The PDK used here is ASAP7 with modified .lib files: the timing, capacitance and power values were changed, while the .lef, .gds and wire RC files are unchanged. All results below are for the modified .lib, and differ from what the original PDK gives.

[config.mk]
export PLATFORM = asap7
export DESIGN_NAME = sram_bridge
export DESIGN_NICKNAME = d
export VERILOG_FILES = /design/src/rtl/sram_bridge.sv
export SDC_FILE = /design/constraint.sdc
export NUM_CORES = 1
export LEC_CHECK = 0
export ABC_AREA = 1
export BC_NLDM_LIB_FILES = /design/modified/asap7sc7p5t_AO_RVT_FF_nldm_211120.lib /design/modified/asap7sc7p5t_INVBUF_RVT_FF_nldm_220122.lib /design/modified/asap7sc7p5t_OA_RVT_FF_nldm_211120.lib /design/modified/asap7sc7p5t_SIMPLE_RVT_FF_nldm_211120.lib /design/modified/asap7sc7p5t_SEQ_RVT_FF_nldm_220123.lib
export BUFFER_PORTS_ARGS = -buffer_cell BUFx2_ASAP7_75t_R
export CAP_MARGIN = 15
export CORE_MARGIN = 1
export CORE_UTILIZATION = 56
export CORNER = BC
export DETAILED_ROUTE_END_ITERATION = 12
export GPL_TIMING_DRIVEN = 0
export PLACE_DENSITY = 0.82
export SETUP_SLACK_MARGIN = 50.0
export SYNTH_ARGS = -nofsm -noshare
export SYNTH_HDL_FRONTEND = slang
export SYNTH_SLANG_ARGS = --single-unit
[constraint.sdc]
# times in ps, capacitances in fF
create_clock -name i_clk -period 180 [get_ports i_clk]
set_input_delay 27 -clock i_clk [delete_from_list [all_inputs] [get_ports i_clk]]
set_output_delay 27 -clock i_clk [all_outputs]
set_load 10 [all_outputs]
[src/rtl/sram_bridge.sv]
// sram_bridge: splits one 32-bit LSU access into N = 32/DATA_W SRAM beats.
// Each beat holds the strobes for WAIT_CYC cycles. Writes add one hold cycle
// per beat. The core is stalled while an access is in flight.
// Ports:
//   i_clk, i_rst (async, active-high)
//   core side: i_req, i_wren, i_addr, i_wdata, i_bmask -> o_stall, o_ack, o_rdata
//   sram side: o_sram_addr, o_sram_dq_out/oe, i_sram_dq_in, ce/we/oe/be strobes (active-low)
module sram_bridge #(
  parameter int DATA_W   = 16,
  parameter int ADDR_W   = 18,
  parameter int WAIT_CYC = 2
) (
  input  logic              i_clk,
  input  logic              i_rst,
  input  logic              i_req,
  input  logic              i_wren,
  input  logic [31:0]       i_addr,
  input  logic [31:0]       i_wdata,
  input  logic [3:0]        i_bmask,
  output logic              o_stall,
  output logic              o_ack,
  output logic [31:0]       o_rdata,
  output logic [ADDR_W-1:0] o_sram_addr,
  output logic [DATA_W-1:0] o_sram_dq_out,
  output logic              o_sram_dq_oe,
  input  logic [DATA_W-1:0] i_sram_dq_in,
  output logic              o_sram_ce_n,
  output logic              o_sram_we_n,
  output logic              o_sram_oe_n,
  output logic [DATA_W/8-1:0] o_sram_be_n
);
  localparam int N  = 32 / DATA_W;
  localparam int L  = DATA_W / 8;
  localparam int BW = (N > 1) ? $clog2(N) : 1;
  localparam int CW = (WAIT_CYC > 1) ? $clog2(WAIT_CYC) : 1;

  if (!(DATA_W == 8 || DATA_W == 16 || DATA_W == 32)) begin : g_bad_dw
    $error("sram_bridge: DATA_W must be 8, 16 or 32");
  end
  if (WAIT_CYC < 1) begin : g_bad_wait
    $error("sram_bridge: WAIT_CYC must be >= 1");
  end

  typedef enum logic [1:0] {IDLE, ACCESS, HOLD, DONE} state_t;

  state_t          state, nxt_state;
  logic [BW-1:0]   beat_q, nxt_beat, fbeat;
  logic [CW-1:0]   wcnt_q, nxt_wcnt;
  logic            wren_q;
  logic [29:0]     waddr_q;
  logic [31:0]     wdata_q;
  logic [3:0]      bmask_q;

  // In IDLE the request has not been latched yet, so the outputs for the
  // first beat are built straight from the core inputs.
  logic            cur_wren;
  logic [29:0]     cur_waddr;
  logic [31:0]     cur_wdata;
  logic [3:0]      cur_mask;
  logic [N-1:0]    act;
  logic [BW:0]     start;
  logic            found;
  logic [31:0]     beat_addr;
  logic            wlast;

  logic unused_addr_lsb;
  assign unused_addr_lsb = ^i_addr[1:0];

  assign o_stall = (state == ACCESS) || (state == HOLD) || (state == IDLE && i_req);
  assign wlast   = (wcnt_q == CW'(WAIT_CYC - 1));

  always_comb begin
    cur_wren  = (state == IDLE) ? i_wren        : wren_q;
    cur_waddr = (state == IDLE) ? i_addr[31:2]  : waddr_q;
    cur_wdata = (state == IDLE) ? i_wdata       : wdata_q;
    cur_mask  = (state == IDLE) ? i_bmask       : bmask_q;
    // reads touch every beat; writes skip beats whose byte enables are all off
    for (int b = 0; b < N; b++) act[b] = !cur_wren || (|cur_mask[b*L +: L]);
    start = (state == IDLE) ? '0 : ({1'b0, beat_q} + 1'b1);
    found = 1'b0;
    fbeat = '0;
    for (int b = N - 1; b >= 0; b--) begin
      if (act[b] && (b >= int'(start))) begin
        found = 1'b1;
        fbeat = BW'(b);
      end
    end

    nxt_state = state;
    nxt_beat  = beat_q;
    nxt_wcnt  = wcnt_q;
    case (state)
      IDLE: if (i_req) begin
        if (found) begin nxt_state = ACCESS; nxt_beat = fbeat; nxt_wcnt = '0; end
        else         nxt_state = DONE;
      end
      ACCESS: begin
        if (!wlast)        nxt_wcnt  = wcnt_q + 1'b1;
        else if (wren_q)   nxt_state = HOLD;
        else if (found)    begin nxt_beat = fbeat; nxt_wcnt = '0; end
        else               nxt_state = DONE;
      end
      HOLD: begin
        if (found) begin nxt_state = ACCESS; nxt_beat = fbeat; nxt_wcnt = '0; end
        else         nxt_state = DONE;
      end
      default: nxt_state = IDLE;
    endcase
    beat_addr = ({2'b00, cur_waddr} * 32'(N)) + 32'(nxt_beat);
  end

  // Strobes are registered from the next state so the pins are glitch-free
  // and have no combinational path from i_req.
  always_ff @(posedge i_clk or posedge i_rst) begin
    if (i_rst) begin
      state         <= IDLE;
      beat_q        <= '0;
      wcnt_q        <= '0;
      wren_q        <= 1'b0;
      waddr_q       <= '0;
      wdata_q       <= '0;
      bmask_q       <= '0;
      o_ack         <= 1'b0;
      o_rdata       <= '0;
      o_sram_addr   <= '0;
      o_sram_dq_out <= '0;
      o_sram_dq_oe  <= 1'b0;
      o_sram_ce_n   <= 1'b1;
      o_sram_we_n   <= 1'b1;
      o_sram_oe_n   <= 1'b1;
      o_sram_be_n   <= '1;
    end else begin
      state  <= nxt_state;
      beat_q <= nxt_beat;
      wcnt_q <= nxt_wcnt;
      if (state == IDLE && i_req) begin
        wren_q  <= i_wren;
        waddr_q <= i_addr[31:2];
        wdata_q <= i_wdata;
        bmask_q <= i_bmask;
      end
      if (state == ACCESS && !wren_q && wlast)
        o_rdata[beat_q*DATA_W +: DATA_W] <= i_sram_dq_in;

      o_ack        <= (nxt_state == DONE);
      o_sram_ce_n  <= !(nxt_state == ACCESS || nxt_state == HOLD);
      o_sram_oe_n  <= !(nxt_state == ACCESS && !cur_wren);
      o_sram_we_n  <= !(nxt_state == ACCESS && cur_wren);
      o_sram_dq_oe <= (nxt_state == ACCESS || nxt_state == HOLD) && cur_wren;
      if (nxt_state == ACCESS) begin
        o_sram_addr <= beat_addr[ADDR_W-1:0];
        o_sram_be_n <= cur_wren ? ~cur_mask[nxt_beat*L +: L] : '0;
        if (cur_wren) o_sram_dq_out <= cur_wdata[nxt_beat*DATA_W +: DATA_W];
      end else if (nxt_state != HOLD) begin
        o_sram_be_n <= '1;
      end
    end
  end
endmodule
[asap7_excerpts/config.mk]
# From asap7/config.mk (excerpt)
# The design's config.mk overrides what is set with ?=.
export DONT_USE_CELLS          = *x1p*_ASAP7* *xp*_ASAP7*
export DONT_USE_CELLS          += SDF* ICG*
export MIN_ROUTING_LAYER       ?= M2
export MIN_CLK_ROUTING_LAYER   ?= M4
export MAX_ROUTING_LAYER       ?= M7
[asap7_excerpts/tech.lef]
# From asap7/lef/asap7_tech_1x_201209.lef (excerpt)
LAYER M2
  TYPE ROUTING ;
  DIRECTION HORIZONTAL ;
  WIDTH 0.018 ;
  PITCH 0.045 0.036 ;
END M2
LAYER M3
  TYPE ROUTING ;
  DIRECTION VERTICAL ;
  PITCH 0.036 ;
  WIDTH 0.018 ;
END M3
LAYER M4
  TYPE ROUTING ;
  DIRECTION HORIZONTAL ;
  PITCH 0.048 ;
  WIDTH 0.024 ;
END M4
LAYER M5
  TYPE ROUTING ;
  DIRECTION VERTICAL ;
  PITCH 0.048 ;
  WIDTH 0.024 ;
END M5
LAYER M6
  TYPE ROUTING ;
  DIRECTION HORIZONTAL ;
  PITCH 0.064 ;
  WIDTH 0.032 ;
END M6
LAYER M7
  TYPE ROUTING ;
  DIRECTION VERTICAL ;
  PITCH 0.064 ;
  WIDTH 0.032 ;
  TYPE ROUTING ;
  DIRECTION VERTICAL ;
END M7
# From asap7/lef/asap7sc7p5t_28_R_1x_220121a.lef (excerpt)
SITE asap7sc7p5t
  CLASS CORE ;
  SIZE 0.054 BY 0.270 ;
END asap7sc7p5t
[asap7_excerpts/setRC.tcl]
# From asap7/setRC.tcl (excerpt)
# Resistance in kohm and capacitance in fF, per um of wire. Final timing uses extracted values instead.
set_layer_rc -layer M2 -resistance 4.62311E-02 -capacitance 1.84542E-01
set_layer_rc -layer M3 -resistance 3.63251E-02 -capacitance 1.53955E-01
set_layer_rc -layer M4 -resistance 2.03083E-02 -capacitance 1.89434E-01
set_layer_rc -layer M5 -resistance 1.93005E-02 -capacitance 1.71593E-01
set_layer_rc -layer M6 -resistance 1.18619E-02 -capacitance 1.76146E-01
set_layer_rc -layer M7 -resistance 1.25311E-02 -capacitance 1.47030E-01
set_wire_rc -signal -resistance 3.23151E-02 -capacitance 1.73323E-01
set_wire_rc -clock -resistance 5.13971E-02 -capacitance 1.44549E-01
[asap7_excerpts/modified/cells.lib]
/* modified .lib: these are not the original PDK's values */
/* An excerpt, not the whole library; the values are the modified ones that the flow read. Cells:
   for some kinds of gate, the type with the most instances after synthesis of the first run. Some
   cells of the worst setup path after synthesis of the first run are included. Some of that path's
   arcs have their delay table, with only the index points near the path's slews and loads. Where
   several tables fit an arc's edges, the slowest sets its delay; tables that set no delay on this
   path are left out. Further tables are examples, with their first few index points only. All files
   have the units and conditions of the first. Other cells, attributes and tables are omitted. */
/* /design/modified/asap7sc7p5t_AO_RVT_FF_nldm_211120.lib (modified) */
library (asap7sc7p5t_AO_RVT_FF_nldm_211120) {
  delay_model : table_lookup;
  capacitive_load_unit (1,ff);
  leakage_power_unit : "1pW";
  time_unit : "1ps";
  voltage_unit : "1V";
  nom_voltage : 0.77;
  lu_table_template (delay_template_7x7_x1) {
    variable_1 : input_net_transition;
    variable_2 : total_output_net_capacitance;
  }
  cell (AO21x1_ASAP7_75t_R) {
    area : 0.08748;
    leakage_power () {
      value : 54.9501;
    }
    pin (Y) {
      direction : output;
      function : "(A1 * A2) + (B)";
      timing () {
        related_pin : "A1";
        timing_sense : positive_unate;
        timing_type : combinational;
        cell_rise (delay_template_7x7_x1) {
          index_1 ("5, 10");
          index_2 ("0.72, 1.44, 2.88");
          values ( \
            "10.2136, 12.0977, 15.4726", \
            "10.9408, 12.8281, 16.1984" \
          );
        }
      }
    }
    pin (A1) {
      direction : input;
      capacitance : 0.651008;
      rise_capacitance : 0.651008;
      fall_capacitance : 0.642177;
    }
    pin (A2) {
      direction : input;
      capacitance : 0.665882;
      rise_capacitance : 0.665882;
      fall_capacitance : 0.665701;
    }
    pin (B) {
      direction : input;
      capacitance : 0.666186;
      rise_capacitance : 0.658159;
      fall_capacitance : 0.666186;
    }
  }
}
/* /design/modified/asap7sc7p5t_INVBUF_RVT_FF_nldm_220122.lib (modified) */
library (asap7sc7p5t_INVBUF_RVT_FF_nldm_211120) {
  lu_table_template (delay_template_7x7_x1) {
    variable_1 : input_net_transition;
    variable_2 : total_output_net_capacitance;
  }
  cell (BUFx2_ASAP7_75t_R) {
    area : 0.0729;
    leakage_power () {
      value : 78.2807;
    }
    pin (Y) {
      direction : output;
      function : "A";
    }
    pin (A) {
      direction : input;
      capacitance : 0.490486;
      rise_capacitance : 0.490486;
      fall_capacitance : 0.4902;
    }
  }
  cell (BUFx4f_ASAP7_75t_R) {
    area : 0.11664;
    pin (Y) {
      direction : output;
      function : "A";
      timing () {
        related_pin : "A";
        timing_sense : positive_unate;
        timing_type : combinational;
        cell_rise (delay_template_7x7_x1) {
          index_1 ("10, 20, 40, 80");
          index_2 ("5.76, 11.52");
          values ( \
            "12.7751, 16.0255", \
            "14.8639, 18.1", \
            "17.7078, 21.0157", \
            "21.4135, 24.7379" \
          );
        }
      }
    }
    pin (A) {
      direction : input;
      capacitance : 0.926457;
      rise_capacitance : 0.926457;
      fall_capacitance : 0.925982;
    }
  }
  cell (INVx1_ASAP7_75t_R) {
    area : 0.04374;
    leakage_power () {
      value : 41.0964;
    }
    pin (Y) {
      direction : output;
      function : "!A";
      timing () {
        related_pin : "A";
        timing_sense : negative_unate;
        timing_type : combinational;
        cell_rise (delay_template_7x7_x1) {
          index_1 ("5, 10");
          index_2 ("0.72, 1.44, 2.88");
          values ( \
            "2.57403, 3.55277, 5.4693", \
            "3.30653, 4.38621, 6.2941" \
          );
        }
      }
    }
    pin (A) {
      direction : input;
      capacitance : 0.676879;
      rise_capacitance : 0.676841;
      fall_capacitance : 0.676879;
    }
  }
}
/* /design/modified/asap7sc7p5t_OA_RVT_FF_nldm_211120.lib (modified) */
library (asap7sc7p5t_OA_RVT_FF_nldm_211120) {
  lu_table_template (delay_template_7x7_x1) {
    variable_1 : input_net_transition;
    variable_2 : total_output_net_capacitance;
  }
  power_lut_template (power_template_7x7_x1) {
    variable_1 : input_transition_time;
    variable_2 : total_output_net_capacitance;
  }
  cell (OAI21x1_ASAP7_75t_R) {
    area : 0.11664;
    leakage_power () {
      value : 59.5235;
    }
    pin (Y) {
      direction : output;
      function : "(!A1 * !A2) + (!B)";
      timing () {
        related_pin : "A2";
        timing_sense : negative_unate;
        timing_type : combinational;
        cell_rise (delay_template_7x7_x1) {
          index_1 ("5, 10");
          index_2 ("1.44, 2.88, 5.76, 11.52");
          values ( \
            "5.22522, 7.25676, 11.2892, 19.3201", \
            "5.88583, 7.92638, 11.9647, 20.0072" \
          );
        }
      }
      timing () {
        related_pin : "B";
        timing_sense : negative_unate;
        timing_type : combinational;
        when : "(!A1 * A2)";
        cell_fall (delay_template_7x7_x1) {
          index_1 ("10, 20");
          index_2 ("1.44, 2.88, 5.76");
          values ( \
            "5.15199, 6.76374, 9.99015", \
            "6.45639, 8.37837, 11.653" \
          );
        }
      }
      internal_power () {
        related_pin : "B";
        when : "(!A1 * A2)";
        rise_power (power_template_7x7_x1) {
          index_1 ("5, 10");
          index_2 ("0.72, 1.44, 2.88");
          values ( \
            "0.381081, 0.38845, 0.398698", \
            "0.372253, 0.3767, 0.386095" \
          );
        }
      }
    }
    pin (A1) {
      direction : input;
      capacitance : 1.16486;
      rise_capacitance : 1.16486;
      fall_capacitance : 1.15142;
    }
    pin (A2) {
      direction : input;
      capacitance : 1.01418;
      rise_capacitance : 1.01295;
      fall_capacitance : 1.01418;
    }
    pin (B) {
      direction : input;
      capacitance : 1.29616;
      rise_capacitance : 1.29557;
      fall_capacitance : 1.29616;
    }
  }
}
/* /design/modified/asap7sc7p5t_SIMPLE_RVT_FF_nldm_211120.lib (modified) */
library (asap7sc7p5t_SIMPLE_RVT_FF_nldm_250407) {
  lu_table_template (delay_template_7x7) {
    variable_1 : input_net_transition;
    variable_2 : total_output_net_capacitance;
  }
  power_lut_template (power_template_7x7) {
    variable_1 : input_transition_time;
    variable_2 : total_output_net_capacitance;
  }
  cell (AND3x1_ASAP7_75t_R) {
    area : 0.08748;
    cell_leakage_power : 68.9961;
    leakage_power () {
      value : 68.9961;
    }
    pin (Y) {
      direction : output;
      function : "(A * B * C)";
      timing () {
        related_pin : "A";
        timing_sense : positive_unate;
        timing_type : combinational;
        cell_rise (delay_template_7x7) {
          index_1 ("5, 10, 20, 40");
          index_2 ("0.72, 1.44");
          values ( \
            "8.17754, 9.5066", \
            "8.82948, 10.1511", \
            "10.1218, 11.4504", \
            "11.8625, 13.2044" \
          );
        }
      }
    }
    pin (A) {
      direction : input;
      capacitance : 0.581457;
      rise_capacitance : 0.580656;
      fall_capacitance : 0.581457;
    }
    pin (B) {
      direction : input;
      capacitance : 0.545078;
      rise_capacitance : 0.545078;
      fall_capacitance : 0.535136;
    }
    pin (C) {
      direction : input;
      capacitance : 0.574421;
      rise_capacitance : 0.574421;
      fall_capacitance : 0.563795;
    }
  }
  cell (NAND2x1_ASAP7_75t_R) {
    area : 0.08748;
    cell_leakage_power : 59.1485;
    leakage_power () {
      value : 59.1485;
    }
    pin (Y) {
      direction : output;
      function : "(!A) + (!B)";
      timing () {
        related_pin : "A";
        timing_sense : negative_unate;
        timing_type : combinational;
        cell_rise (delay_template_7x7) {
          index_1 ("5, 10");
          index_2 ("0.72, 1.44, 2.88");
          values ( \
            "6.51415, 8.19605, 11.4654", \
            "7.89094, 9.58289, 12.8745" \
          );
        }
      }
    }
    pin (A) {
      direction : input;
      capacitance : 0.755286;
      rise_capacitance : 0.755286;
      fall_capacitance : 0.731717;
    }
    pin (B) {
      direction : input;
      capacitance : 0.756385;
      rise_capacitance : 0.755258;
      fall_capacitance : 0.756385;
    }
  }
  cell (NOR2x1_ASAP7_75t_R) {
    area : 0.08748;
    cell_leakage_power : 32.5698;
    leakage_power () {
      value : 32.5698;
    }
    pin (Y) {
      direction : output;
      function : "(!A * !B)";
      timing () {
        related_pin : "A";
        timing_sense : negative_unate;
        timing_type : combinational;
        cell_rise (delay_template_7x7) {
          index_1 ("5, 10");
          index_2 ("0.72, 1.44");
          values ( \
            "4.11866, 5.26536", \
            "4.85846, 6.04176" \
          );
        }
      }
      internal_power () {
        related_pin : "B";
        rise_power (power_template_7x7) {
          index_1 ("5, 10, 20");
          index_2 ("0.72, 1.44");
          values ( \
            "0.786749, 0.804931", \
            "0.766534, 0.781612", \
            "0.762962, 0.770612" \
          );
        }
      }
    }
    pin (A) {
      direction : input;
      capacitance : 1.15481;
      rise_capacitance : 1.11592;
      fall_capacitance : 1.15481;
    }
    pin (B) {
      direction : input;
      capacitance : 1.17044;
      rise_capacitance : 1.17044;
      fall_capacitance : 1.16836;
    }
  }
  cell (OR2x2_ASAP7_75t_R) {
    area : 0.08748;
    cell_leakage_power : 129.227;
    leakage_power () {
      value : 129.227;
    }
    pin (Y) {
      direction : output;
      function : "(A) + (B)";
      timing () {
        related_pin : "A";
        timing_sense : positive_unate;
        timing_type : combinational;
        cell_rise (delay_template_7x7) {
          index_1 ("5, 10, 20");
          index_2 ("1.44, 2.88");
          values ( \
            "13.5695, 15.807", \
            "15.0522, 17.2839", \
            "17.8466, 20.0783" \
          );
        }
      }
    }
    pin (A) {
      direction : input;
      capacitance : 0.43633;
      rise_capacitance : 0.426748;
      fall_capacitance : 0.43633;
    }
    pin (B) {
      direction : input;
      capacitance : 0.434752;
      rise_capacitance : 0.434752;
      fall_capacitance : 0.434318;
    }
  }
  cell (TIEHIx1_ASAP7_75t_R) {
    area : 0.04374;
    cell_leakage_power : 1.16754;
    leakage_power () {
      value : 1.16754;
    }
    pin (H) {
      direction : output;
      function : "1";
    }
  }
}
/* /design/modified/asap7sc7p5t_SEQ_RVT_FF_nldm_220123.lib (modified) */
library (asap7sc7p5t_SEQ_RVT_FF_nldm_220123) {
  lu_table_template (delay_template_7x7) {
    variable_1 : input_net_transition;
    variable_2 : total_output_net_capacitance;
  }
  power_lut_template (passive_power_template_7x1) {
    variable_1 : input_transition_time;
  }
  cell (DFFASRHQNx1_ASAP7_75t_R) {
    area : 0.37908;
    leakage_power () {
      value : 173.511;
    }
    pin (QN) {
      direction : output;
      function : "IQN";
      timing () {
        related_pin : "CLK";
        timing_sense : non_unate;
        timing_type : rising_edge;
        cell_rise (delay_template_7x7) {
          index_1 ("5, 10, 20");
          index_2 ("1.44, 2.88, 5.76, 11.52");
          values ( \
            "27.5235, 31.4877, 38.0687, 49.2636", \
            "28.5607, 32.5267, 39.1064, 50.3264", \
            "30.4023, 34.3679, 40.9497, 52.1655" \
          );
        }
      }
    }
    pin (CLK) {
      direction : input;
      capacitance : 0.412585;
      rise_capacitance : 0.412585;
      fall_capacitance : 0.412426;
      internal_power () {
        when : "(!D * !RESETN * !SETN * !QN)";
        rise_power (passive_power_template_7x1) {
          index_1 ("5, 10, 20");
          values ( \
            "0.357915, 0.352736, 0.34772" \
          );
        }
      }
    }
    pin (D) {
      direction : input;
      capacitance : 0.511212;
      rise_capacitance : 0.511212;
      fall_capacitance : 0.508819;
    }
    pin (RESETN) {
      direction : input;
      capacitance : 0.658385;
      rise_capacitance : 0.658385;
      fall_capacitance : 0.656248;
    }
    pin (SETN) {
      direction : input;
      capacitance : 0.954857;
      rise_capacitance : 0.95293;
      fall_capacitance : 0.954857;
    }
    ff (IQN,IQNN) {
      clear : "!SETN";
      clocked_on : "CLK";
      next_state : "!D";
      preset : "!RESETN";
    }
  }
}
Results with the modified .lib:
# Yosys cells after proc, flatten, opt, wreduce, memory -nomap -nowiden
# Index checks and enable logic that the tools add are counted.
# totals
reg_bits	131
out_inout_bits	74
# classes
add_sub_neg	4
magnitude_cmp	2
n_eq_ne	7
n_shift	4
n_mux	28
bitwise_logic	1
reduce_logical	25
# ops
op	n
5-bit negation with 34-bit output	1
16-bit by 34-bit variable shift with 32-bit output (first input constant)	1
16-bit by 34-bit indexed part select with 32-bit output	1
32-bit bitwise mux	1
32-bit two-way mux	1
32-bit by 6-bit indexed part select with 16-bit output	1
18-bit by 1-bit adder with 18-bit output	1
2-bit two-way mux	9
17-bit two-way mux	1
1-bit two-way mux	12
1-bit logical AND	8
2-bit == test (second input constant)	3
1-bit one-hot mux with 3 select lines	2
2-bit one-hot mux with 3 select lines	1
1-bit zero test	5
1-bit logical OR	5
2-bit by 1-bit == test with 1-bit output (second input constant)	2
1-bit by 2-bit >= comparator with 1-bit output (first input constant)	2
4-bit two-way mux	1
2-bit != test (second input constant)	2
2-bit AND reduction	2
2-bit OR reduction	2
4-bit by 3-bit indexed part select with 2-bit output	1
3-bit nonzero test	1
other kinds (5)	5

# Logic depth before layout (Yosys ltp)
# Gate-level depths: netlist of the first run.
# logic_depth
word_depth	15
mapped_depth	12
ltp_nobuf	11

# Least setup slack after synthesis of the first run
# Ideal clock, no wire load.
# synth_timing
kind	register -> register
from	register state[1]
to	register o_sram_dq_out[0]
arrival_ps	129.7
required_ps	170.1
path_slack_ps	40.4
path_stages_with_launch	11
synth_period_minus_slack_ps	139.6
cell_sequence	DFFASRHQNx1 -> BUFx2 -> AND3x1 -> OAI21x1 -> OAI21x1 -> OAI21x1 -> AND2x2 -> OAI21x1 -> BUFx4f -> OAI21x1 -> OAI21x1
# synth_via
elab_chain_len	13
elab_cells_between_ends	33
cone_classes	2 x order compare; 3 x eq/ne; 1 x shift; 18 x mux; 9 x reduce/logical
# synth_lines
element	line	text
from (decl)	46	state_t state, nxt_state;
from (signal assigned)	133	state <= nxt_state;
branches (longest 13 deep; another with 1-bit by 2-bit >= comparator with 1-bit output)	n/a	
to (signal assigned)	153	if (cur_wren) o_sram_dq_out <= cur_wdata[nxt_beat*DATA_W +: DATA_W];
to (decl)	24	output logic [DATA_W-1:0] o_sram_dq_out,
# Parallel ways; which one is timed is not known.
# A chain may end at the register's enable or synchronous reset.

# Worst setup path in the final report of the first run
# layout_timing
from	register state[1]
to	register o_sram_oe_n
# layout_via
elab_chain_len	14
elab_cells_between_ends	26
cone_classes	2 x order compare; 3 x eq/ne; 11 x mux; 10 x reduce/logical
# layout_lines
element	line	text
branches (longest 12 deep; another with 1-bit by 2-bit >= comparator with 1-bit output)	n/a	
1-bit logical AND (*)	147	o_sram_oe_n <= !(nxt_state == ACCESS && !cur_wren);
1-bit zero test (*)	147	
to (signal assigned)	147	
to (decl)	29	output logic o_sram_oe_n,
# Every way passes the cells marked *.

# Use of the excerpt's cells after synthesis of the first run
# synth_cells_by_type
cell	n	total_area_um2
DFFASRHQNx1	131	49.659
INVx1	115	5.030
NOR2x1	108	9.448
AO21x1	104	9.098
OAI21x1	101	11.781
NAND2x1	31	2.712
BUFx2	25	1.822
AND3x1	22	1.925
BUFx4f	6	0.700
OR2x2	2	0.175
TIEHIx1	1	0.044
other types (9)	72	7.859
total	718	100.252

# Worst setup path after synthesis of the first run, arc by arc
# Ideal clock, no wire load.
# synth_launch
kind	register -> register
launch_clock_arrival_ps	0.0
# synth_path_arcs
cell	arc	edge_in_out	input_transition_ps	load_fF	cell_delay_ps
DFFASRHQNx1	CLK->QN	rise->rise	0.0	4.39	33.9
BUFx2	A->Y	rise->rise	24.5	5.72	19.2
AND3x1	A->Y	rise->rise	15.9	1.16	10.4
OAI21x1	A1->Y	rise->fall	6.0	1.01	3.6
OAI21x1	A2->Y	fall->rise	5.1	3.66	8.4
OAI21x1	B->Y	rise->fall	14.7	2.79	7.4
AND2x2	A->Y	fall->fall	10.0	1.01	8.1
OAI21x1	A2->Y	fall->rise	3.2	6.65	12.3
BUFx4f	A->Y	rise->rise	24.0	11.34	18.6
OAI21x1	A2->Y	rise->fall	16.0	1.30	5.1
OAI21x1	B->Y	fall->rise	8.9	0.51	2.8
# synth_capture
arrival_ps	129.7
required_ps	170.1
path_slack_ps	40.4

Results with the modified .lib:
==> results.cfg, run 1 <==
[outcome]
run_status = finished, final reports clean

[cells_and_area]
multiInputGateArea_um2 = 43.1
n_antenna_cell = 0
area_added_between_synthesis_and_finish_pct = 37.7
seq_area_um2 = 49.7
nFillCells = 807
drive_above_1_share = 0.375
final_net_count = 1216
final_core_util = 0.782

[routing]
routed_wirelength_um = 2250
drt-initial-drc-count = 119
detailroute.via_count = 7704
m3RoutedLength_um = 1130
postRouteAntennaNets = 0
drt-vias-per-instance = 6.22
drt_drc_violations_left = 0
avgRoutedWirePerCell_um = 1.81
drtPass1Iterations = 4
m2_length_um = 746
m4RoutedLength_um = 296

[worst_setup_path]
worst_r2r_startpoint = state[1]$_DFF_PP0_
timing.critical_path.slowest_cell_delay_ps = 35
critical_path_arrival_ps = 187
timing.critical_path.max_delay_family = simple AND/OR/NAND/NOR gates
timing.setup.critical_path_class = reg2reg
cp_max_fo = 7
timing.rr.end = o_sram_oe_n$_DFF_PP1_
timing.critical_path.cells = BUFx3 -> NAND2x2 -> BUFx3 -> NAND2x1 -> INVx1 -> OAI21x1 -> AND2x2 -> OAI21x1 -> OR2x2 -> BUFx3
worstPathRequired_ps = 213
critPathLaunch = state[1]$_DFF_PP0_
setup.worst_path.start_class = register
critical_path_depth = 10
timing.critical_path.buf_inv = 4
worst-r2r-cell-count = 10
cpMaxStageDelayCell = DFFASRHQNx1_ASAP7_75t_R
end_kind = register
crit_path_frequent_cell = BUFx3_ASAP7_75t_R
reg_to_reg_setup_timing_slack_ps = 27

[grt]
vias_in_the_first_global_route = 7355
grt_util_all_layers = 0.118
grt_max_degree = 95
grt_first_pass_wirelength_um = 3540
leftover_overflow_at_the_end_of_global_routing = 0

[job]
drv_cap = 0

[placement]
buffer_ports.inserted = 146
dp.final_hpwl_um = 1520
finalWeightedCongestion = 0.570

[die]
std_cell_rows = 49
total_die_area_um2 = 237
coreArea_um2 = 176
io_pins = 162
die_w_um = 15.4
chipHeight_um = 15.4
initial_utilization = 0.568

[sta]
setup_viol_count_final = 0
final_hold_violation_count = 0
final.setup.tns_ps = 0
layout_worst_path_cycle_share = 0.852
finalClockSkew_ps = 2.81
final_max_slew_viol_count = 0
rsz_0062_raised_after_global_routing = true
fin_crit_ps = 153
worst_margin_slew_ps = 136
hold_ws_ps = 2.95
max_clk_rate_mhz = 6520
max-slew-margin-rel = 0.575

[yosys]
ys_seq_area_frac = 0.495
syn-cell-area_um2 = 100
synthArstFlopShare = 1.00
yosys-top-cells-area = DFFASRHQNx1_ASAP7_75t_R (50%), OAI21x1_ASAP7_75t_R (12%), NOR2x1_ASAP7_75t_R (9.4%)
post_synth_inst_count = 718
yosys.cell_count.top_type = DFFASRHQNx1_ASAP7_75t_R
synth_commonest_cells = DFFASRHQNx1_ASAP7_75t_R (131), INVx1_ASAP7_75t_R (115), NOR2x1_ASAP7_75t_R (108), AO21x1_ASAP7_75t_R (104), OAI21x1_ASAP7_75t_R (101)
yosys_warnings = 1
area_share_of_the_leading_cell_type_in_the_synthesized_netlist = 0.495
post-synth-top-area-cell = DFFASRHQNx1_ASAP7_75t_R
dominantRegCellSynth = DFFASRHQNx1_ASAP7_75t_R
synth_area_per_cell_um2 = 0.140
number_of_register_bits_inferred_by_synthesis = 131
synth_cell_type_count = 20

[clocking]
insertion_delay_to_the_later_sink_of_the_worst_skew_pair_ps = 45
clk_pin_slew_ps = 9
clock-sinks = 131
htree_levels = 4
cts_tree = done
clk_path_buf_depth = 2
cts_buffers = 17
cts_root_buffer = BUFx4_ASAP7_75t_R

[pwr]
ir_drop_uv = 18700
power.density_nw_per_um2 = 68400
static-leakage-power_nw = 58.8

[worst_hold_path]
hold_path_depth = 3
holdCritPathClass = in2reg
worstHoldEndpoint = waddr_q[2]$_DFFE_PP0P_
hold_path.startpoint = i_addr[4]
-- cell type report --
cell class,instances,area share
inverter,117,0.0387
timing repair buffer,260,0.152
buffer,44,0.0414
clock buffer,19,0.0269
sequential,131,0.360
tap,98,0.0207
multi-input combinational,426,0.312
tie,131,0.0415
clock inverter,13,0.00666
-- routing by layer --
layer,track usage,vias to the layer above,share of wire
M6,0,0,0.00044
M7,0,-,0
M5,0.0333,2,0.035
M4,0.0365,85,0.13
M1,-,2957,-
M2,0.270,4117,0.33
M3,0.241,543,0.50
-- cell usage in the layout, fill, tap and decap left out, types with 2 or more instances in the layout --
master and count:
AND2x2_ASAP7_75t_R 8, BUFx10_ASAP7_75t_R 16, BUFx12f_ASAP7_75t_R 7, OA21x2_ASAP7_75t_R 34
DFFASRHQNx1_ASAP7_75t_R 131, BUFx2_ASAP7_75t_R 213, BUFx6f_ASAP7_75t_R 26, OAI21x1_ASAP7_75t_R 102
NOR2x2_ASAP7_75t_R 12, INVx2_ASAP7_75t_R 12, BUFx8_ASAP7_75t_R 2, BUFx3_ASAP7_75t_R 49
NOR2x1_ASAP7_75t_R 97, NAND2x1_ASAP7_75t_R 21, TIEHIx1_ASAP7_75t_R 131, INVx3_ASAP7_75t_R 10
AND3x1_ASAP7_75t_R 22, NAND2x2_ASAP7_75t_R 21, BUFx4f_ASAP7_75t_R 8, AO21x1_ASAP7_75t_R 103
INVx1_ASAP7_75t_R 106
-- registers in the layout, indices dropped and copies added (netlist names) --
| signal | count |
|---|---|
| o_rdata | 32 |
| o_sram_addr | 18 |
| waddr_q | 17 |
| o_sram_we_n | 1 |
| bmask_q | 4 |
| wdata_q | 32 |
| o_sram_be_n | 2 |
| o_sram_oe_n | 1 |
| wren_q | 1 |
| o_sram_dq_oe | 1 |
| o_ack | 1 |
| wcnt_q | 1 |
| o_sram_dq_out | 16 |
| beat_q | 1 |
| state | 2 |
| o_sram_ce_n | 1 |
-- worst register-to-register path, stage delays in order (launching register included) --
cell	delay [ps]
DFFASRHQNx1_ASAP7_75t_R	35
BUFx3_ASAP7_75t_R	16
NAND2x2_ASAP7_75t_R	13
BUFx3_ASAP7_75t_R	13
NAND2x1_ASAP7_75t_R	5
INVx1_ASAP7_75t_R	4
OAI21x1_ASAP7_75t_R	4
AND2x2_ASAP7_75t_R	9
OAI21x1_ASAP7_75t_R	16
OR2x2_ASAP7_75t_R	20
BUFx3_ASAP7_75t_R	9
-- report_power, final --
group          leakage (nW)  switching (mW)  internal (mW)
clock                  3.92           0.400          0.678
sequential             13.6           0.346           2.01
combinational          41.3            3.36           2.65
total                  58.8            4.11           5.33
-- kinds of logic (layout without fill, tap and decap cells) --
group | count (synthesis) | count (layout) | synth area share
buffers and inverters | 161 | 453 | 0.0896
other | 1 | 131 | 0.000436
flip-flops | 131 | 131 | 0.495
AO/OA/AOI/OAI | 240 | 241 | 0.244
AND/OR/NAND/NOR | 185 | 185 | 0.170
-- how the worst max path moves through the flow --
stage,endpoint,slack [ps]
floorplan,o_sram_addr[5]$_DFFE_PP0P_,44
global placement,o_sram_addr[5]$_DFFE_PP0P_,29
detailed placement,o_sram_addr[6]$_DFFE_PP0P_,29
CTS,o_stall,28
global route,o_sram_oe_n$_DFF_PP1_,22
finish,o_sram_oe_n$_DFF_PP1_,27
-- per-stage QoR --
step           cells  power (mW)  setup WS [ps]  cell area (um2)
2_1_floorplan    848        6.74           44.4              106
3_3_place_gp    1092        7.48           28.5              120
3_5_place_dp    1093        7.52           29.4              120
4_1_cts         1234        9.24           28.1              136
5_1_grt         1239        9.73           22.2              138
6_report        1239        9.45           26.6              138
-- timing repair --
action / in CTS / in global routing
cloned: 10 / 1
setup buffers: 28 / 3
endpoints found under the hold margin: 150 / 3
hold buffers: 71 / 1
endpoints found under the setup margin: 111 / 143
pin swaps: 21 / 17
resized for setup: 78 / 46
No activity file was read; power rests on OpenSTA's default activity.
==> run 2: changes to the inputs <==
--- a/config.mk
+++ b/config.mk
@@ -9,9 +9,11 @@
 export BC_NLDM_LIB_FILES = /design/modified/asap7sc7p5t_AO_RVT_FF_nldm_211120.lib /design/modified/asap7sc7p5t_INVBUF_RVT_FF_nldm_220122.lib /design/modified/asap7sc7p5t_OA_RVT_FF_nldm_211120.lib /design/modified/asap7sc7p5t_SIMPLE_RVT_FF_nldm_211120.lib /design/modified/asap7sc7p5t_SEQ_RVT_FF_nldm_220123.lib
 export BUFFER_PORTS_ARGS = -buffer_cell BUFx2_ASAP7_75t_R
 export CAP_MARGIN = 15
+export CORE_ASPECT_RATIO = 0.75
 export CORE_MARGIN = 1
 export CORE_UTILIZATION = 56
 export CORNER = BC
+export CTS_CLUSTER_DIAMETER = 20
 export DETAILED_ROUTE_END_ITERATION = 12
 export GPL_TIMING_DRIVEN = 0
 export PLACE_DENSITY = 0.82
==> constraint.sdc (replaced) <==
# times in ps, capacitances in fF
create_clock -name i_clk -period 180 [get_ports i_clk]
set_input_delay 0 -clock i_clk [delete_from_list [all_inputs] [get_ports i_clk]]
set_output_delay 0 -clock i_clk [all_outputs]
set_load 10 [all_outputs]
Results with the modified .lib:
==> results.cfg, run 2 (same netlist as run 1, synthesis figures left out) <==
[worst_setup_path]
worst_r2r_startpoint = state[1]$_DFF_PP0_
reg_to_reg_setup_timing_slack_ps = 29
cp_max_fo = 7
worstPathRequired_ps = 214
timing.setup.critical_path_class = reg2reg
timing.critical_path.cells = BUFx6f -> NAND2x2 -> BUFx6f -> OAI21x1 -> AND3x1 -> OAI21x1 -> AND2x4 -> OAI21x1 -> BUFx6f -> NAND2x2 -> OAI21x1
timing.critical_path.slowest_cell_delay_ps = 27
cpMaxStageDelayCell = DFFASRHQNx1_ASAP7_75t_R
setup.worst_path.start_class = register
critical_path_arrival_ps = 184
timing.rr.end = o_sram_addr[4]$_DFFE_PP0P_
crit_path_frequent_cell = OAI21x1_ASAP7_75t_R
end_kind = register
timing.critical_path.buf_inv = 3
worst-r2r-cell-count = 11
timing.critical_path.max_delay_family = buffers and inverters

[routing]
detailroute.via_count = 9399
drt-initial-drc-count = 192
drtPass1Iterations = 4
routed_wirelength_um = 3000
avgRoutedWirePerCell_um = 2.09
postRouteAntennaNets = 0
drt_drc_violations_left = 0
drt-vias-per-instance = 6.56

[grt]
grt_first_pass_wirelength_um = 4050
leftover_overflow_at_the_end_of_global_routing = 0
vias_in_the_first_global_route = 8268
grt_util_all_layers = 0.135
grt_max_degree = 95

[clocking]
cts_tree = done
insertion_delay_to_the_later_sink_of_the_worst_skew_pair_ps = 45
htree_levels = 4
clk_pin_slew_ps = 8
clock-sinks = 131
clk_path_buf_depth = 2
cts_buffers = 17
cts_root_buffer = BUFx4_ASAP7_75t_R

[placement]
dp.final_hpwl_um = 1590
buffer_ports.inserted = 146
finalWeightedCongestion = 0.540

[outcome]
run_status = finished, final reports clean

[pwr]
power.density_nw_per_um2 = 62800
static-leakage-power_nw = 65.1
ir_drop_uv = 36700
fin_total_pwr_mw = 9.47

[cells_and_area]
layout_top_registers = o_rdata (32), wdata_q (32), o_sram_addr (18)
final_net_count = 1423
area_added_between_synthesis_and_finish_pct = 50.4
drive_above_1_share = 0.458
n_antenna_cell = 0
final_cell_mix = BUFx2_ASAP7_75t_R (449), DFFASRHQNx1_ASAP7_75t_R (131), TIEHIx1_ASAP7_75t_R (131)
layout_commonest_cell = BUFx2_ASAP7_75t_R

[worst_hold_path]
holdCritPathClass = in2reg
hold_path.startpoint = i_addr[8]
hold_path_depth = 6
worstHoldEndpoint = waddr_q[6]$_DFFE_PP0P_

[sta]
setup_viol_count_final = 0
hold_ws_ps = 4.10
fin_crit_ps = 151
finalClockSkew_ps = 2.66
final_max_slew_viol_count = 0
final_hold_violation_count = 0
worst_margin_slew_ps = 98.6
final.setup.tns_ps = 0
max-slew-margin-rel = 0.692
max_clk_rate_mhz = 6640
layout_worst_path_cycle_share = 0.836
rsz_0062_raised_after_global_routing = true

[die]
total_die_area_um2 = 237
io_pins = 162
initial_utilization = 0.574
die_w_um = 17.4
coreArea_um2 = 175
chipHeight_um = 13.6
std_cell_rows = 42

[job]
drv_cap = 0
run 2: cell types whose count changed in the layout (fill, tap and decap cells not counted), sizes merged:
| cell | before | now |
|---|---|---|
| BUF | 323 | 531 |
| INV | 130 | 129 |
run 2: worst max path at each step:
stage / slack, ps / startpoint / cells after the start / to
floorplan: 45 / state[1]$_DFF_PP0_ / 10 / o_sram_addr[5]$_DFFE_PP0P_
global placement: 27 / state[1]$_DFF_PP0_ / 10 / o_sram_dq_out[6]$_DFFE_PP0P_
detailed placement: 27 / state[1]$_DFF_PP0_ / 10 / o_sram_dq_out[6]$_DFFE_PP0P_
CTS: 37 / state[0]$_DFF_PP0_ / 11 / o_sram_addr[9]$_DFFE_PP0P_
global route: 26 / state[0]$_DFF_PP0_ / 11 / o_sram_addr[0]$_DFFE_PP0P_
finish: 29 / state[1]$_DFF_PP0_ / 11 / o_sram_addr[4]$_DFFE_PP0P_
run 2: stage by stage:
step	std cells	setup WS, ps	instance area, um2	util
global placement	1078	27.1	119	0.685
CTS	1356	36.5	144	0.827
finish	1432	29.5	151	0.864
global route	1432	26.1	151	0.864
detailed placement	1079	26.6	120	0.687
floorplan	848	44.5	106	-
run 2: what timing repair did:
action,CTS,global route
hold endpoints to repair,200,60
setup buffers,13,7
pin swaps,8,21
gates cloned,5,9
hold buffers,227,60
resized for setup,43,32
setup endpoints to repair,111,117
run 2: layout make-up:
cell class	count	area, um2
timing repair buffer	467	35.6
inverter	117	5.19
clock buffer	20	3.79
multi-input combinational	426	42.5
clock inverter	12	0.904
tie	131	5.73
fill	640	23.7
sequential	131	49.7
buffer	44	5.00
tap	84	2.45
run 2: worst min-delay path, stage by stage:
cell                delay [ps]
BUFx2_ASAP7_75t_R            8
BUFx2_ASAP7_75t_R            9
BUFx2_ASAP7_75t_R            9
BUFx2_ASAP7_75t_R            9
BUFx2_ASAP7_75t_R           10
AO21x1_ASAP7_75t_R          11
run 2: report_power, final:
group / internal, mW / total [mW] / switching, mW / leakage, nW
Clock: 0.687 / 1.11 / 0.426 / 3.98
Combinational: 2.53 / 6.00 / 3.47 / 47.5
Sequential: 2.01 / 2.36 / 0.354 / 13.6
run 2: layer usage:
| metal | track usage | part of all wire | wire length [um] |
|---|---|---|---|
| M3 | 0.274 | 0.51 | 1530 |
| M2 | 0.300 | 0.29 | 878 |
| M7 | 0 | 0.00067 | 2 |
| M6 | 0 | 0 | 0 |
| M5 | 0.0376 | 0.036 | 109 |
| M4 | 0.0498 | 0.16 | 473 |
==> run 3: changes to the inputs <==
--- a/config.mk
+++ b/config.mk
@@ -11,12 +11,12 @@
 export CAP_MARGIN = 15
 export CORE_ASPECT_RATIO = 0.75
 export CORE_MARGIN = 1
-export CORE_UTILIZATION = 56
+export CORE_UTILIZATION = 51
 export CORNER = BC
 export CTS_CLUSTER_DIAMETER = 20
 export DETAILED_ROUTE_END_ITERATION = 12
 export GPL_TIMING_DRIVEN = 0
-export PLACE_DENSITY = 0.82
+export PLACE_DENSITY = 0.79
 export SETUP_SLACK_MARGIN = 50.0
 export SYNTH_ARGS = -nofsm -noshare
 export SYNTH_HDL_FRONTEND = slang
==> constraint.sdc (replaced) <==
# times in ps, capacitances in fF
create_clock -name i_clk -period 130 [get_ports i_clk]
set_input_delay 0 -clock i_clk [delete_from_list [all_inputs] [get_ports i_clk]]
set_output_delay 0 -clock i_clk [all_outputs]
set_load 10 [all_outputs]
Results with the modified .lib:
==> results.cfg, run 3 (same netlist as run 1, synthesis figures left out) <==
[worst_setup_path]
worst-r2r-cell-count = 12
timing.setup.critical_path_class = reg2reg
worst_r2r_startpoint = state[0]$_DFF_PP0_
setup.worst_path.start_class = register
cpMaxStageDelayCell = DFFASRHQNx1_ASAP7_75t_R
critical_path_arrival_ps = 186
critical_path_depth = 12
end_kind = register
critPathCapture = o_sram_dq_out[12]$_DFFE_PP0P_
timing.critical_path.slowest_cell_delay_ps = 28
critPathLaunch = state[0]$_DFF_PP0_
cp_max_fo = 10
timing.critical_path.buf_inv = 5
crit_path_frequent_cell = OAI21x1_ASAP7_75t_R
timing.rr.end = o_sram_dq_out[12]$_DFFE_PP0P_
worstPathRequired_ps = 164
timing.critical_path.max_delay_family = buffers and inverters
timing.critical_path.cells = BUFx6f -> BUFx3 -> BUFx4f -> NOR2x2 -> NAND2x2 -> OAI21x1 -> INVx2 -> OAI21x1 -> NAND2x2 -> BUFx6f -> OAI21x1 -> OAI21x1
reg_to_reg_setup_timing_slack_ps = -22

[sta]
timing.final.ws_setup_ps = -21.9
fin_crit_ps = 152
finalClockSkew_ps = 3.82
setup_viol_count_final = 77
final_max_slew_viol_count = 0
worst_margin_slew_ps = 112
max_clk_rate_mhz = 6580
max-slew-margin-rel = 0.649
rsz_0062_raised_after_global_routing = true
final_hold_violation_count = 0
layout_worst_path_cycle_share = 1.17

[outcome]
failed_checks = negative setup slack
run_status = finished with violations

[routing]
postRouteAntennaNets = 0
detailroute.via_count = 9868
avgRoutedWirePerCell_um = 2.19
drt-vias-per-instance = 6.47
drtPass1Iterations = 4
drt-initial-drc-count = 226
routed_wirelength_um = 3350
drt_drc_violations_left = 0

[clocking]
htree_levels = 4
clock-sinks = 131
clk_path_buf_depth = 2
cts_buffers = 17
cts_root_buffer = BUFx4_ASAP7_75t_R
insertion_delay_to_the_later_sink_of_the_worst_skew_pair_ps = 46
cts_tree = done
clk_pin_slew_ps = 10

[grt]
grt_max_degree = 69
grt_util_all_layers = 0.140
leftover_overflow_at_the_end_of_global_routing = 0
grt_first_pass_wirelength_um = 4480
vias_in_the_first_global_route = 8681

[cells_and_area]
finish.instance_area_um2 = 167
nFillCells = 667
final_net_count = 1513
layout_top_registers = o_rdata (32), wdata_q (32), o_sram_addr (18)
final_cell_mix = BUFx2_ASAP7_75t_R (371), DFFASRHQNx1_ASAP7_75t_R (131), TIEHIx1_ASAP7_75t_R (131)
drive_above_1_share = 0.501
final_cells = 1526
seq_area_um2 = 49.7
area_added_between_synthesis_and_finish_pct = 66.9
n_antenna_cell = 0
multiInputGateArea_um2 = 42.9
final_core_util = 0.872
layout_commonest_cell = BUFx2_ASAP7_75t_R

[pwr]
intPower_mw = 8.81
static-leakage-power_nw = 80.7
power.net_switching_mw = 6.30
ir_drop_uv = 61300
clkPwrFrac = 0.101
power.density_nw_per_um2 = 90300
comb_power_share = 0.686
switching_share = 0.417
seqPwrFrac = 0.214

[placement]
dp.final_hpwl_um = 1610
buffer_ports.inserted = 146
dpl_cell_area_um2 = 122
dpl.cell_count = 1083
finalWeightedCongestion = 0.571

[worst_hold_path]
holdCritPathClass = in2reg

[die]
chipHeight_um = 14.1
total_die_area_um2 = 257
initial_utilization = 0.523
die_w_um = 18.2
coreArea_um2 = 192
std_cell_rows = 44
io_pins = 162

[job]
drv_cap = 0
run 3: cell types whose count changed in the layout (fill, tap and decap cells not counted), sizes merged:
cell  change
BUF      +87
INV       +3
run 3: final cells by class:
type	count	area share
Clock buffer	17	0.0201
Multi-Input combinational cell	426	0.256
Tie cell	131	0.0342
Buffer	44	0.0428
Inverter	117	0.0318
Timing Repair Buffer	557	0.295
Sequential cell	131	0.297
Tap cell	88	0.0153
Clock inverter	15	0.00706
run 3: what timing repair did:
item	4_1_cts	5_1_grt
endpoints found under the hold margin	191	62
resized for setup	198	102
cloned	11	2
hold buffers	238	51
setup buffers	58	51
pin swaps	17	23
endpoints found under the setup margin	205	205
run 3: per-layer routing:
metal / track usage / wire length [um]
M2: 0.312 / 983
M3: 0.293 / 1760
M4: 0.0394 / 456
M5: 0.0396 / 148
M6: 0 / 0
M7: 0 / 0
run 3: how the worst min path moves through the flow:
stage | startpoint | to | slack (ps) | cells after the start
detailed placement | i_addr[4] | waddr_q[2]$_DFFE_PP0P_ | 14 | 2
global placement | i_addr[4] | waddr_q[2]$_DFFE_PP0P_ | 13 | 2
floorplan | i_bmask[1] | bmask_q[1]$_DFFE_PP0P_ | 3 | 1
global route | i_wdata[11] | wdata_q[11]$_DFFE_PP0P_ | 1 | 6
finish | i_wdata[19] | wdata_q[19]$_DFFE_PP0P_ | 3 | 6
CTS | i_bmask[1] | bmask_q[1]$_DFFE_PP0P_ | -24 | 3
run 3: worst register-to-register path, stage delays in order (launching register included):
cell,delay [ps]
DFFASRHQNx1_ASAP7_75t_R,28
BUFx6f_ASAP7_75t_R,12
BUFx3_ASAP7_75t_R,11
BUFx4f_ASAP7_75t_R,9
NOR2x2_ASAP7_75t_R,6
NAND2x2_ASAP7_75t_R,9
OAI21x1_ASAP7_75t_R,7
INVx2_ASAP7_75t_R,5
OAI21x1_ASAP7_75t_R,8
NAND2x2_ASAP7_75t_R,14
BUFx6f_ASAP7_75t_R,14
OAI21x1_ASAP7_75t_R,12
OAI21x1_ASAP7_75t_R,6
run 3: stage by stage:
step	hold WS, ps	TNS, ps	total power, mW	worst slack, ps
after floorplan	2.95	-146	9.56	-5.23
after global placement	13.5	-963	10.6	-23.8
after detailed placement	13.6	-1025	10.7	-24.9
after CTS	-23.8	-408	13.8	-14.0
after global routing	1.05	-1418	15.4	-24.3
final	2.89	-1270	15.1	-21.9
run 3: power by group through the flow:
stage / Clock, mW / Sequential (mW) / Combinational [mW]
floorplan: 0 / 3.22 / 6.34
global placement: 0 / 3.25 / 7.38
detailed placement: 0 / 3.26 / 7.43
CTS: 1.50 / 3.20 / 9.14
global route: 1.56 / 3.26 / 10.6
finish: 1.52 / 3.23 / 10.4
